$ cat config.mk
export PLATFORM = asap7
export DESIGN_NAME = dut_top_core
export DESIGN_NICKNAME = d
export VERILOG_FILES = /design/src/rtl/dut_top_pkg.sv /design/src/rtl/dut_delay_line.sv /design/src/rtl/dut_top_core.sv
export SDC_FILE = /design/constraint.sdc
export NUM_CORES = 1
export LEC_CHECK = 0
export ABC_AREA = 1
export CORE_UTILIZATION = 56
export CORNER = WC
export DETAILED_ROUTE_END_ITERATION = 8
export DONT_BUFFER_PORTS = 1
export MAX_ROUTING_LAYER = M5
export PLACE_DENSITY = 0.77
export SYNTH_ARGS = -nofsm -noshare
export SYNTH_HDL_FRONTEND = slang
export SYNTH_SLANG_ARGS = --single-unit
$ cat constraint.sdc
# times in ps, capacitances in fF
create_clock -name clk -period 280 [get_ports clk]
set_input_delay 14 -clock clk [delete_from_list [all_inputs] [get_ports clk]]
set_output_delay 14 -clock clk [all_outputs]
set_load 0.5 [all_outputs]
$ cat src/rtl/dut_top_pkg.sv
`default_nettype none
// +--------------------------------------------------------------------------+
// | Module      : dut_top_pkg                                                |
// | Description : Shared widths and beat types for the dut_top pass-through. |
// | Revision    : 1.0 - initial release                                      |
// +--------------------------------------------------------------------------+
package dut_top_pkg;

  localparam int DW_DEF    = 8;
  localparam int CNT_W_DEF = 16;
  localparam int MAX_LAT   = 16;

  typedef logic [DW_DEF-1:0] byte_t;

  typedef struct packed {
    logic  dv;
    byte_t d;
  } beat_t;

endpackage
`default_nettype wire

$ cat src/rtl/dut_delay_line.sv
`default_nettype none
// +--------------------------------------------------------------------------+
// | Module      : dut_delay_line                                             |
// | Description : DEPTH-stage shift register with synchronous reset.         |
// | Revision    : 1.0 - initial release                                      |
// +--------------------------------------------------------------------------+
module dut_delay_line #(
  parameter int W     = 9,
  parameter int DEPTH = 1
) (
  input  logic         clk,
  input  logic         rst,
  input  logic [W-1:0] din,
  output logic [W-1:0] dout
);

  logic [W-1:0] r_stage [DEPTH];

  always_ff @(posedge clk) begin
    if (rst) begin
      for (int i = 0; i < DEPTH; i++) r_stage[i] <= '0;
    end else begin
      r_stage[0] <= din;
      for (int i = 1; i < DEPTH; i++) r_stage[i] <= r_stage[i-1];
    end
  end

  assign dout = r_stage[DEPTH-1];

endmodule
`default_nettype wire

$ cat src/rtl/dut_top_core.sv
`default_nettype none
// +--------------------------------------------------------------------------+
// | Module      : dut_top_core                                               |
// | Description : Byte-stream pass-through with frame/byte counters.         |
// |               DUT_FRAME_SUM_EN adds frame_sum/sum_vld outputs.           |
// | Revision    : 1.0 - initial release                                      |
// +--------------------------------------------------------------------------+
module dut_top_core
  import dut_top_pkg::*;
#(
  parameter int DW      = DW_DEF,
  parameter int LATENCY = 1,
  parameter int CNT_W   = CNT_W_DEF
) (
  input  logic             clk,
  input  logic             rst,
  input  logic [DW-1:0]    rxd,
  input  logic             rx_dv,
  output logic [DW-1:0]    txd,
  output logic             tx_en,
  output logic [CNT_W-1:0] frame_cnt,
  output logic [CNT_W-1:0] byte_cnt,
  output logic             busy
`ifdef DUT_FRAME_SUM_EN
  ,
  output logic [DW-1:0]    frame_sum,
  output logic             sum_vld
`endif
);

  localparam int c_busy_w = $clog2(MAX_LAT + 2);
  // A sampled byte occupies the pipe for LATENCY cycles plus the cycle it is on the output.
  localparam logic [c_busy_w-1:0] c_busy_load = c_busy_w'(LATENCY + 1);

  logic [DW:0]          w_pipe_out;
  logic                 w_frame_end;
  logic                 r_dv_prev;
  logic [CNT_W-1:0]     r_frame_cnt;
  logic [CNT_W-1:0]     r_byte_cnt;
  logic [c_busy_w-1:0]  r_busy_cnt;

  dut_delay_line #(
    .W     (DW + 1),
    .DEPTH (LATENCY)
  ) u_pipe (
    .clk  (clk),
    .rst  (rst),
    .din  ({rx_dv, rxd}),
    .dout (w_pipe_out)
  );

  assign {tx_en, txd} = w_pipe_out;
  assign w_frame_end  = r_dv_prev & ~rx_dv;

  always_ff @(posedge clk) begin
    if (rst) begin
      r_dv_prev   <= 1'b0;
      r_frame_cnt <= '0;
      r_byte_cnt  <= '0;
      r_busy_cnt  <= '0;
    end else begin
      r_dv_prev <= rx_dv;
      if (rx_dv)       r_byte_cnt  <= r_byte_cnt + CNT_W'(1);
      if (w_frame_end) r_frame_cnt <= r_frame_cnt + CNT_W'(1);
      if (rx_dv)                  r_busy_cnt <= c_busy_load;
      else if (r_busy_cnt != '0)  r_busy_cnt <= r_busy_cnt - c_busy_w'(1);
    end
  end

  assign frame_cnt = r_frame_cnt;
  assign byte_cnt  = r_byte_cnt;
  assign busy      = (r_busy_cnt != '0);

`ifdef DUT_FRAME_SUM_EN
  logic [DW-1:0] r_acc;
  logic [DW-1:0] r_frame_sum;
  logic          r_sum_vld;

  // Loading the first byte directly is the clear-at-frame-start.
  always_ff @(posedge clk) begin
    if (rst) begin
      r_acc       <= '0;
      r_frame_sum <= '0;
      r_sum_vld   <= 1'b0;
    end else begin
      r_sum_vld <= w_frame_end;
      if (w_frame_end) r_frame_sum <= r_acc;
      if (rx_dv)       r_acc <= r_dv_prev ? (r_acc + rxd) : rxd;
    end
  end

  assign frame_sum = r_frame_sum;
  assign sum_vld   = r_sum_vld;
`endif

endmodule
`default_nettype wire

---- Word-level counts from Yosys, hierarchy flattened ----
Memory sizes are Yosys's and may differ from the RTL's.
Index checks and enable logic that the tools add are counted.
word-level totals
  register bits after elaboration ......... 38
  memory bits (writable) .................. 9
  input port bits ......................... 11
  output and inout bits ................... 42
  logic and storage cells ................. 22
  memories ................................ 1
memory list
  name            words  width  rd ports  clocked after Yosys merged registers in  write ports  RTL line              source
  u_pipe.r_stage  1      9      1         0                                        1            dut_delay_line.sv:17  logic [W-1:0] r_stage [DEPTH];
operators by class
  add/subtract/negate cells ............... 3
  multiplexer cells ....................... 7
  bitwise gates (word level) .............. 2
  reductions and logical operators ........ 4
operator list
  kind                                              count
  adder 16 x 1 -> 16 bit, second input constant     2
  2-to-1 mux 9 bit                                  1
  OR reduction 9 bit                                1
  nonzero test 5 bit                                1
  subtractor 5 x 1 -> 5 bit, second input constant  1
  2-to-1 mux 1 bit                                  4
  2-to-1 mux 2 bit                                  2
  nonzero test 2 bit                                1
  OR reduction 2 bit                                1
  bitwise AND 1 bit                                 1
  NOT 1 bit                                         1

---- Longest topological paths before layout ----
Gate-level depths: netlist of the first run.
  word-level depth ........................ 3
  depth in mapped cells ................... 7
  gate-level depth less buffers ........... 7

---- Cells and area by module ----
A second synthesis of the first run with hierarchy kept.
unflattened totals
  cells, all modules ...................... 274
  area, all modules ....................... 34.117 sq um
modules (own cells, without submodules)
  module          times used  cells an instance  area each (sq um)  seq. area each (sq um)
  dut_top_core    1           237                29.131             11.081
  dut_delay_line  1           37                 4.986              2.624

---- Worst setup path after synthesis of the first run ----
OpenSTA, ideal clock, no wires.
  path kind ............................... register -> register
  start point ............................. register r_byte_cnt[5], in the netlist byte_cnt[5]
  end point ............................... register r_byte_cnt[13], in the netlist byte_cnt[13]
  setup time .............................. 30.0 ps
  arrival ................................. 287.1 ps
  data required time ...................... 250.0 ps
  setup slack ............................. -37.0 ps
  cell stages (with the launch flop) ...... 8
  buffers on the path ..................... 0
  clock period less this slack ............ 317.0 ps
  path through ............................ DFFHQNx1 -> NOR2x1 -> NAND2x1 -> NOR2x2 -> AND2x4 -> NAND2x2 -> AND2x2 -> NOR2x2
on the way
  longest elaborated chain between the ends .. 1
ends and longest elaborated chain
  item                    RTL line            source
  from (decl)             dut_top_core.sv:39  logic [CNT_W-1:0] r_byte_cnt;
  from (signal assigned)  dut_top_core.sv:63  if (rx_dv) r_byte_cnt <= r_byte_cnt + CNT_W'(1);
  adder 16 x 1 -> 16 bit  dut_top_core.sv:63
Every way passes these cells.
A chain may end at the register's enable or synchronous reset.

---- Worst setup path in the final report of the first run ----
  start point ............................. register r_byte_cnt[3], in the netlist byte_cnt[3]
  end point ............................... register r_byte_cnt[13], in the netlist byte_cnt[13]
Same word-level chain as after synthesis.

==> results.cfg, run 1 <==
[power_and_ir_drop]
power_w = 0.000296
ir_drop_mv = 3.59
p_per_area_nw_per_um2 = 6540
leakage_nw = 612

[worst_setup_path]
arrival_ps = 381
reg2reg_from = byte_cnt[3]
crit_slowest_cell = DFFHQNx1
cp_data_required_time_ps = 345
worstPathBufferInverterCount = 0
r2r_cells = 7
start_kind = register
slowest_delay_ps = 108
r2r_slack_ps = -36
path_cells = NOR2x1 > NAND2x1 > NOR2x2 > AND2x4 > NAND2x2 > OAI21x1 > NOR2x2
crit_type = register to register
crit_fanout = 4
timing.rr.end = byte_cnt[13]
endpoint_kind = register
critPathTopFamily = simple AND/OR/NAND/NOR gates
worst_path_most_repeated_cell = NOR2x2

[synth]
async_flop_share_pct = 0
ys_ff_latch = 46
synthDominantCellAreaShare_pct = 40.3
syn_area_per_cell_um2 = 0.123
syn-num-nets = 282
syn_area_um2 = 33.3
netlist_top_cells_area = DFFHQNx1, NOR2x1, NAND2x1
yosysSeqAreaShare_pct = 40.3
yosys_warnings = 1
yosys_most_used_dff = DFFHQNx1
yosysMostFrequentCell = DFFHQNx1
synth_top_area_cell = DFFHQNx1
netlist_top_cells_count = DFFHQNx1, INVx1, NOR2x1
synth_cell_type_count = 24
netlist_instances = 271

[clock_tree]
clockBufferDepth = 2
cts.clk_slew.worst_paths_ps = 69
cts_tree = done
numCtsBuffers = 5
numClockSinks = 46
insertion_delay_ps = 86
cts_htree_levels = 2
cts_root_buffer = BUFx2

[final_layout]
drive_gt1_share_pct = 47.7
fin_util_pct = 78.1
syn2layout_area_growth_pct = 36.0
seq_area_um2 = 13.4
design_area_um2 = 45.3
multi_input_area_um2 = 17.2
n_fill_cell = 285
nets = 402
diodes = 0

[floorplanning]
die-area_um2 = 94.3
fp-row-count = 28
start_util_pct = 57.4
pin_count = 53
die_width_um = 9.71
core_area_um2 = 58.0
die_h_um = 9.71

[detailed_routing]
wl_m3_um = 328
avgRoutedWirePerCell_um = 1.47
drt_iter0_drc = 47
vias = 2589
wl_um = 657
m2_length_um = 236
antenna_left = 0
route.detailed.drc = 0
avgViaCountPerCell = 5.78
route.m4.wl_um = 63
drtPass1Iterations = 2

[timing]
rsz0062_at_grt = yes
fin_crit_sh_pct = 113
finClkSkew_ps = 9.36
setup_slack_ps = -36.3
worstMarginPinSlew_ps = 95.2
relSlewSlack_pct = 70.3
slew_viol_final = 0
clock.fmax_mhz = 3160
setup_viol = 33
fin_tns_setup_ps = -732
hold_viol_final = 0
period_needed_ps = 316

[worst_hold_path]
hold-path-endpoint = r_busy_cnt[3]
hold_path_depth = 4
hold_path_class = primary input to register
min_from = rst

[grt]
grt_overflow_total = 0
grtUsageTotal_pct = 11.2
grt_pass1_vias = 2539
grt_pass1_wl_mm = 1.08
grt_max_degree = 23

[place]
gp_congestion = 0.568
io_buffer_count = 0
dp_hpwl_um = 430
dpl_cell_area_um2 = 39.0

[run_status]
status = finished with violations
violations = negative setup slack

[run]
max_cap_violations = 0
==> tightest hold or removal path: stages <==
cell and delay [ps]:
NOR2x1 7, BUFx2 27, BUFx2 30, OA211x2 50
==> where the power goes <==
group | internal, W | switching (W) | leakage, nW
clock | 0.0000499 | 0.0000535 | 18.6
combinational | 0.0000183 | 0.0000157 | 474
sequential | 0.000156 | 0.00000222 | 120
==> per-stage QoR <==
step                worst slack (ps)  cells  hold WS, ps
CTS                            -36.1    440        -98.7
global route                   -50.9    448         4.10
finish                         -36.3    448         11.3
floorplan                      -35.3    271         25.0
detailed placement             -33.0    378         7.79
global placement               -26.5    378         7.61
==> timing repair <==
item	CTS	global route
hold buffers	43	6
endpoints found under the hold margin	42	11
setup buffers	11	2
pin swaps	15	13
endpoints found under the setup margin	33	40
resized for setup	18	7
==> routing by layer <==
layer	GRT usage [%]	share of wire (%)
M6	-	0
M7	-	0
M5	2.64	4.4
M2	17.2	36
M4	3.50	9.6
M3	18.5	50
==> layout make-up <==
cell class,instances,share of cell area (%)
clock buffers,7,2.03
clock inverters,1,0.258
inverters,53,5.60
multi-input cells,163,37.9
flip-flops and latches,46,29.6
well taps,56,3.61
repair buffers,122,21.0
==> worst max path at each step <==
| stage | from | end | slack, ps | cells after the start |
|---|---|---|---|---|
| 2_1_floorplan | byte_cnt[5] | byte_cnt[13] | -35 | 7 |
| 3_3_place_gp | byte_cnt[1] | byte_cnt[13] | -27 | 7 |
| 3_5_place_dp | byte_cnt[1] | byte_cnt[14] | -33 | 6 |
| 4_1_cts | byte_cnt[3] | byte_cnt[15] | -36 | 7 |
| 5_1_grt | byte_cnt[3] | byte_cnt[13] | -51 | 7 |
| 6_report | byte_cnt[3] | byte_cnt[13] | -36 | 7 |
==> placed cells by master (no fill, tap or decap), drive strengths merged <==
cell type and instances:
OR2 1, AND3 16, AO21 10, OR3 5, AND2 16, NAND3 6
OA21 4, INV 54, DFFHQN 46, OAI21 11, AOI221 1, NOR2 43
AOI21 17, NAND2 27, BUF 129, OA211 4, OR4 2
==> flip-flops by register name, indices dropped and copies added, names as in the netlist <==
signal	count
byte_cnt	16
frame_cnt	16
u_pipe.r_stage	8
r_busy_cnt	5
r_dv_prev	1
==> logic make-up after synthesis <==
group	synth area share, %
buffers and inverters	9.41
DFF	40.3
and+or+nand+nor	34.6
AOI/OAI and AO/OA	15.7
Note: power is estimated with default switching activity, not from simulation.
==> run 2, diff against run 1 <==
--- a/config.mk
+++ b/config.mk
@@ -6,12 +6,16 @@
 export NUM_CORES = 1
 export LEC_CHECK = 0
 export ABC_AREA = 1
-export CORE_UTILIZATION = 56
+export CELL_PAD_IN_SITES_DETAIL_PLACEMENT = 0
+export CELL_PAD_IN_SITES_GLOBAL_PLACEMENT = 1
+export CORE_UTILIZATION = 43
 export CORNER = WC
 export DETAILED_ROUTE_END_ITERATION = 8
 export DONT_BUFFER_PORTS = 1
+export HOLD_SLACK_MARGIN = 5.0
 export MAX_ROUTING_LAYER = M5
-export PLACE_DENSITY = 0.77
+export PLACE_DENSITY_LB_ADDON = 0.1
+export SKIP_CTS_REPAIR_TIMING = 1
 export SYNTH_ARGS = -nofsm -noshare
 export SYNTH_HDL_FRONTEND = slang
 export SYNTH_SLANG_ARGS = --single-unit
==> run 2 against run 1 <==
Non-clock buffer count increased by 6; setup slack improved by 0.83 ps; count of clock-buffer cells in the layout unchanged; sequential cell count unchanged; global-route usage decreased by 2.7 points; largest cell class unchanged; critical endpoint unchanged; the run ends with negative hold slack, negative setup slack unresolved; sequential power about the same; core utilization decreased by 17 points.
==> results.cfg, run 2 (synthesis results as in run 1) <==
[run_status]
status = finished with violations
violations = negative hold slack, negative setup slack

[worst_setup_path]
endpoint_kind = register
crit_fanout = 4
crit_type = register to register
r2r_cells = 7
start_kind = register
cp_data_required_time_ps = 346
arrival_ps = 381

[power_and_ir_drop]
ir_drop_mv = 2.34
leakage_nw = 634
p_per_area_nw_per_um2 = 6520

[timing]
fin_tns_setup_ps = -740
relSlewSlack_pct = 75.0
finClkSkew_ps = 9.24
rsz0062_at_grt = yes
slew_viol_final = 0
hold-worst-slack_ps = -85.5
period_needed_ps = 315
fin_crit_sh_pct = 113
setup_slack_ps = -35.5
worstMarginPinSlew_ps = 79.9
hold_viol_final = 18
clock.fmax_mhz = 3170
setup_viol = 34

[floorplanning]
die_width_um = 10.8
fp-row-count = 32
core_area_um2 = 75.6
start_util_pct = 44.1
die_h_um = 10.8
pin_count = 53
die-area_um2 = 117

[grt]
grt_overflow_total = 0
grtUsageTotal_pct = 8.54
grt_pass1_wl_um = 968
grt_pass1_vias = 2299
grt_max_degree = 21

[place]
dp_hpwl_um = 460
gp_congestion = 0.555
io_buffer_count = 0
dpl_cell_area_um2 = 39.6

[detailed_routing]
avgRoutedWirePerCell_um = 1.44
antenna_left = 0
drt_iter0_drc = 51
drtPass1Iterations = 3
wl_um = 665
vias = 2526
avgViaCountPerCell = 5.47
route.detailed.drc = 0

[final_layout]
drive_gt1_share_pct = 48.7
design_area_um2 = 46.3
nets = 408
final_cell_mix = BUFx2, DFFHQNx1, INVx1, NOR2x1, NAND2x1
n_fill_cell = 447
syn2layout_area_growth_pct = 39.0
diodes = 0
mostFrequentLayoutCell = BUFx2

[clock_tree]
cts_htree_levels = 2
cts_root_buffer = BUFx2
numCtsBuffers = 5
numClockSinks = 46
cts.clk_slew.worst_paths_ps = 70
cts_tree = done
insertion_delay_ps = 86
clockBufferDepth = 2

[worst_hold_path]
hold_path_depth = 2
hold_path_class = primary input to register

[run]
max_cap_violations = 0
-- run 2: changes by cell type in the layout (fill, tap and decap cells not counted), moves of 2 or more --
cell,change
BUFx2,+5
BUFx6f,+2
NAND2x1,-2
NAND2x2,+2
-- run 2: final cells by class --
cell class	instances	area [um^2]	share of cell area, %
Clock inverter	1	0.102	0.221
Sequential cell	46	13.4	29.0
Clock buffer	7	1.01	2.17
Timing Repair Buffer	128	10.1	21.7
Multi-Input combinational cell	163	17.3	37.4
Tap cell	64	1.87	4.03
Inverter	53	2.54	5.48
-- run 2: where the power goes --
group          leakage, nW  switching, W  internal (W)
sequential             120    0.00000220      0.000156
clock                 20.6     0.0000532     0.0000564
combinational          493     0.0000149     0.0000184
-- run 2: layer usage --
metal | wire, um | vias to the layer above | share of wire [%] | GRT usage (%)
M1 | - | 1085 | - | -
M2 | 265 | 1305 | 40 | 14.1
M3 | 307 | 98 | 46 | 12.7
M4 | 52 | 38 | 7.8 | 2.99
M5 | 39 | 0 | 5.9 | 2.30
M6 | 0 | 0 | 0 | -
M7 | 0 | - | 0 | -
-- run 2: worst paths after layout --
check | startpoint | end | slack (ps)
worst min register to register | byte_cnt[11] | byte_cnt[11] | 104
worst max-delay path | byte_cnt[5] | byte_cnt[13] | -35
worst min-delay path | rx_dv | byte_cnt[15] | -86
worst max register to register | byte_cnt[5] | byte_cnt[13] | -35
-- run 2: through the flow --
stage | hold slack (ps) | std cells | power [W] | worst slack [ps] | util, %
2_1_floorplan | 25.0 | 271 | 0.000184 | -35.3 | -
3_3_place_gp | 7.71 | 389 | 0.000186 | -27.1 | 52.4
3_5_place_dp | 7.90 | 389 | 0.000186 | -30.9 | 52.4
4_1_cts | -99.8 | 397 | 0.000291 | -43.9 | 53.9
5_1_grt | -90.6 | 462 | 0.000308 | -48.0 | 61.2
6_report | -85.5 | 462 | 0.000302 | -35.5 | 61.2
-- run 2: worst max-delay path: stages (launching register included) --
cell	delay (ps)
DFFHQNx1	101
NOR2x1	41
NAND2x1	29
NOR2x2	26
AND2x4	36
NAND2x2	14
AND2x2	33
NOR2x2	15
==> run 3, diff against run 2 <==
--- a/config.mk
+++ b/config.mk
@@ -8,7 +8,7 @@
 export ABC_AREA = 1
 export CELL_PAD_IN_SITES_DETAIL_PLACEMENT = 0
 export CELL_PAD_IN_SITES_GLOBAL_PLACEMENT = 1
-export CORE_UTILIZATION = 43
+export CORE_UTILIZATION = 52
 export CORNER = WC
 export DETAILED_ROUTE_END_ITERATION = 8
 export DONT_BUFFER_PORTS = 1
==> constraint.sdc (replaced) <==
# times in ps, capacitances in fF
create_clock -name clk -period 390 [get_ports clk]
set_input_delay 19.5 -clock clk [delete_from_list [all_inputs] [get_ports clk]]
set_output_delay 19.5 -clock clk [all_outputs]
set_load 0.5 [all_outputs]
==> run 3 against run 2 <==
The flow now finishes without violations; via count shrank 15%; maximum frequency shrank 10%; register-to-register slack better by 73 ps; first-iteration DRC count is 61% lower; die area decreased by 14%; clock skew down 1.3 ps; cell count down 20%; setup slack gained 73 ps; total power is 36% lower; critical path type unchanged.
==> results.cfg, run 3 (synthesis results as in run 1) <==
[run_status]
status = finished clean

[worst_setup_path]
reg2reg_from = frame_cnt[3]
arrival_ps = 437
r2r_cells = 8
endpoint_kind = register
r2r_slack_ps = 38
crit_type = register to register
cp_data_required_time_ps = 474
crit_fanout = 6
start_kind = register
timing.rr.end = frame_cnt[15]

[floorplanning]
fp-row-count = 29
pin_count = 53
die-area_um2 = 100
start_util_pct = 53.6
die_h_um = 10.0
die_width_um = 10.0
core_area_um2 = 62.2

[timing]
rsz0062_at_grt = no
setup_viol = 0
setup_slack_ps = 37.8
fin_tns_setup_ps = 0
hold_viol_final = 0
worstMarginPinSlew_ps = 104
finClkSkew_ps = 7.93
slew_viol_final = 0
fin_crit_sh_pct = 90.3
period_needed_ps = 352
relSlewSlack_pct = 67.7
clock.fmax_mhz = 2840

[power_and_ir_drop]
ir_drop_mv = 1.53
p_seq_share_pct = 59.1
comb_power_share_pct = 10.5
pwr-share-clk_pct = 30.4
p_per_area_nw_per_um2 = 5040
switchingPower_w = 0.0000456
p_int_w = 0.000146
leakage_nw = 431
p_sw_share_pct = 23.7

[place]
io_buffer_count = 0
dp_hpwl_um = 409
gp_congestion = 0.534
place_ws_ps = 61.3

[detailed_routing]
antenna_left = 0
drt_iter0_drc = 20
vias = 2154
drtPass1Iterations = 3
wl_um = 576
avgRoutedWirePerCell_um = 1.56
route.detailed.drc = 0
avgViaCountPerCell = 5.84

[grt]
grt_max_degree = 21
grt_overflow_total = 0
grt_pass1_wl_um = 873
grtUsageTotal_pct = 8.78
grt_pass1_vias = 1911

[final_layout]
seq_area_um2 = 13.4
drive_gt1_share_pct = 30.5
fin_util_pct = 61.4
n_fill_cell = 356
multi_input_area_um2 = 16.8
syn2layout_area_growth_pct = 14.6
final_cell_mix = DFFHQNx1, BUFx2, INVx1, NOR2x1, NAND2x1
nets = 321
diodes = 0

[clock_tree]
numCtsBuffers = 5
insertion_delay_ps = 82
cts_htree_levels = 2
numClockSinks = 46
clockBufferDepth = 2
cts_root_buffer = BUFx2
cts_tree = done
cts.clk_slew.worst_paths_ps = 63

[worst_hold_path]
hold-path-endpoint = byte_cnt[3]
hold_path_class = primary input to register
min_from = rx_dv
hold_path_depth = 3

[run]
max_cap_violations = 0
==> run 3: cell count changes in the layout (fill, tap and decap cells not counted), sizes merged <==
cell / change
BUF: -86
INV: -1
==> run 3: cell type report <==
cell class / count / share of cell area, %
Clock buffer: 8 / 1.99
Inverter: 53 / 6.50
Sequential cell: 46 / 35.2
Multi-Input combinational cell: 163 / 43.9
Tap cell: 58 / 4.43
Timing Repair Buffer: 41 / 8.02
==> run 3: through the flow <==
step	power, W	hold slack (ps)	instances	area (um^2)
2_1_floorplan	0.000132	30.5	271	33.3
3_3_place_gp	0.000132	13.0	322	34.6
3_5_place_dp	0.000132	13.1	322	34.6
4_1_cts	0.000187	-89.8	330	35.3
5_1_grt	0.000199	5.67	369	38.2
6_report	0.000192	11.2	369	38.2
==> run 3: routing by layer <==
layer	wire length [um]	GRT usage (%)	vias to the layer above
M1	-	-	911
M2	237	15.7	1117
M3	252	11.8	98
M4	60	3.41	28
M5	26	2.27	0
M6	0	-	0
M7	0	-	-
==> run 3: power groups by stage <==
stage	sequential [W]	combinational (W)	clock, W
2_1_floorplan	0.000118	0.0000141	0
3_5_place_dp	0.000118	0.0000139	0
3_3_place_gp	0.000118	0.0000138	0
4_1_cts	0.000114	0.0000139	0.0000599
6_report	0.000114	0.0000201	0.0000584
5_1_grt	0.000114	0.0000214	0.0000637
==> run 3: critical path, cell delays in order, from the launching register on <==
cell and delay [ps]:
DFFHQNx1 104, NOR2x1 36, NAND2x1 52, NOR2x1 40, NAND2x1 30, NOR2x1 20
OAI21x1 21, AOI21x1 16, BUFx2 34
==> run 3: how the worst max path moves through the flow <==
stage | start | end | slack [ps] | cells past startpoint
floorplan | byte_cnt[5] | byte_cnt[13] | 73 | 7
global placement | byte_cnt[5] | byte_cnt[13] | 65 | 7
detailed placement | byte_cnt[5] | byte_cnt[13] | 61 | 7
CTS | byte_cnt[5] | byte_cnt[13] | 53 | 7
global route | frame_cnt[3] | frame_cnt[15] | 22 | 8
finish | frame_cnt[3] | frame_cnt[15] | 38 | 8
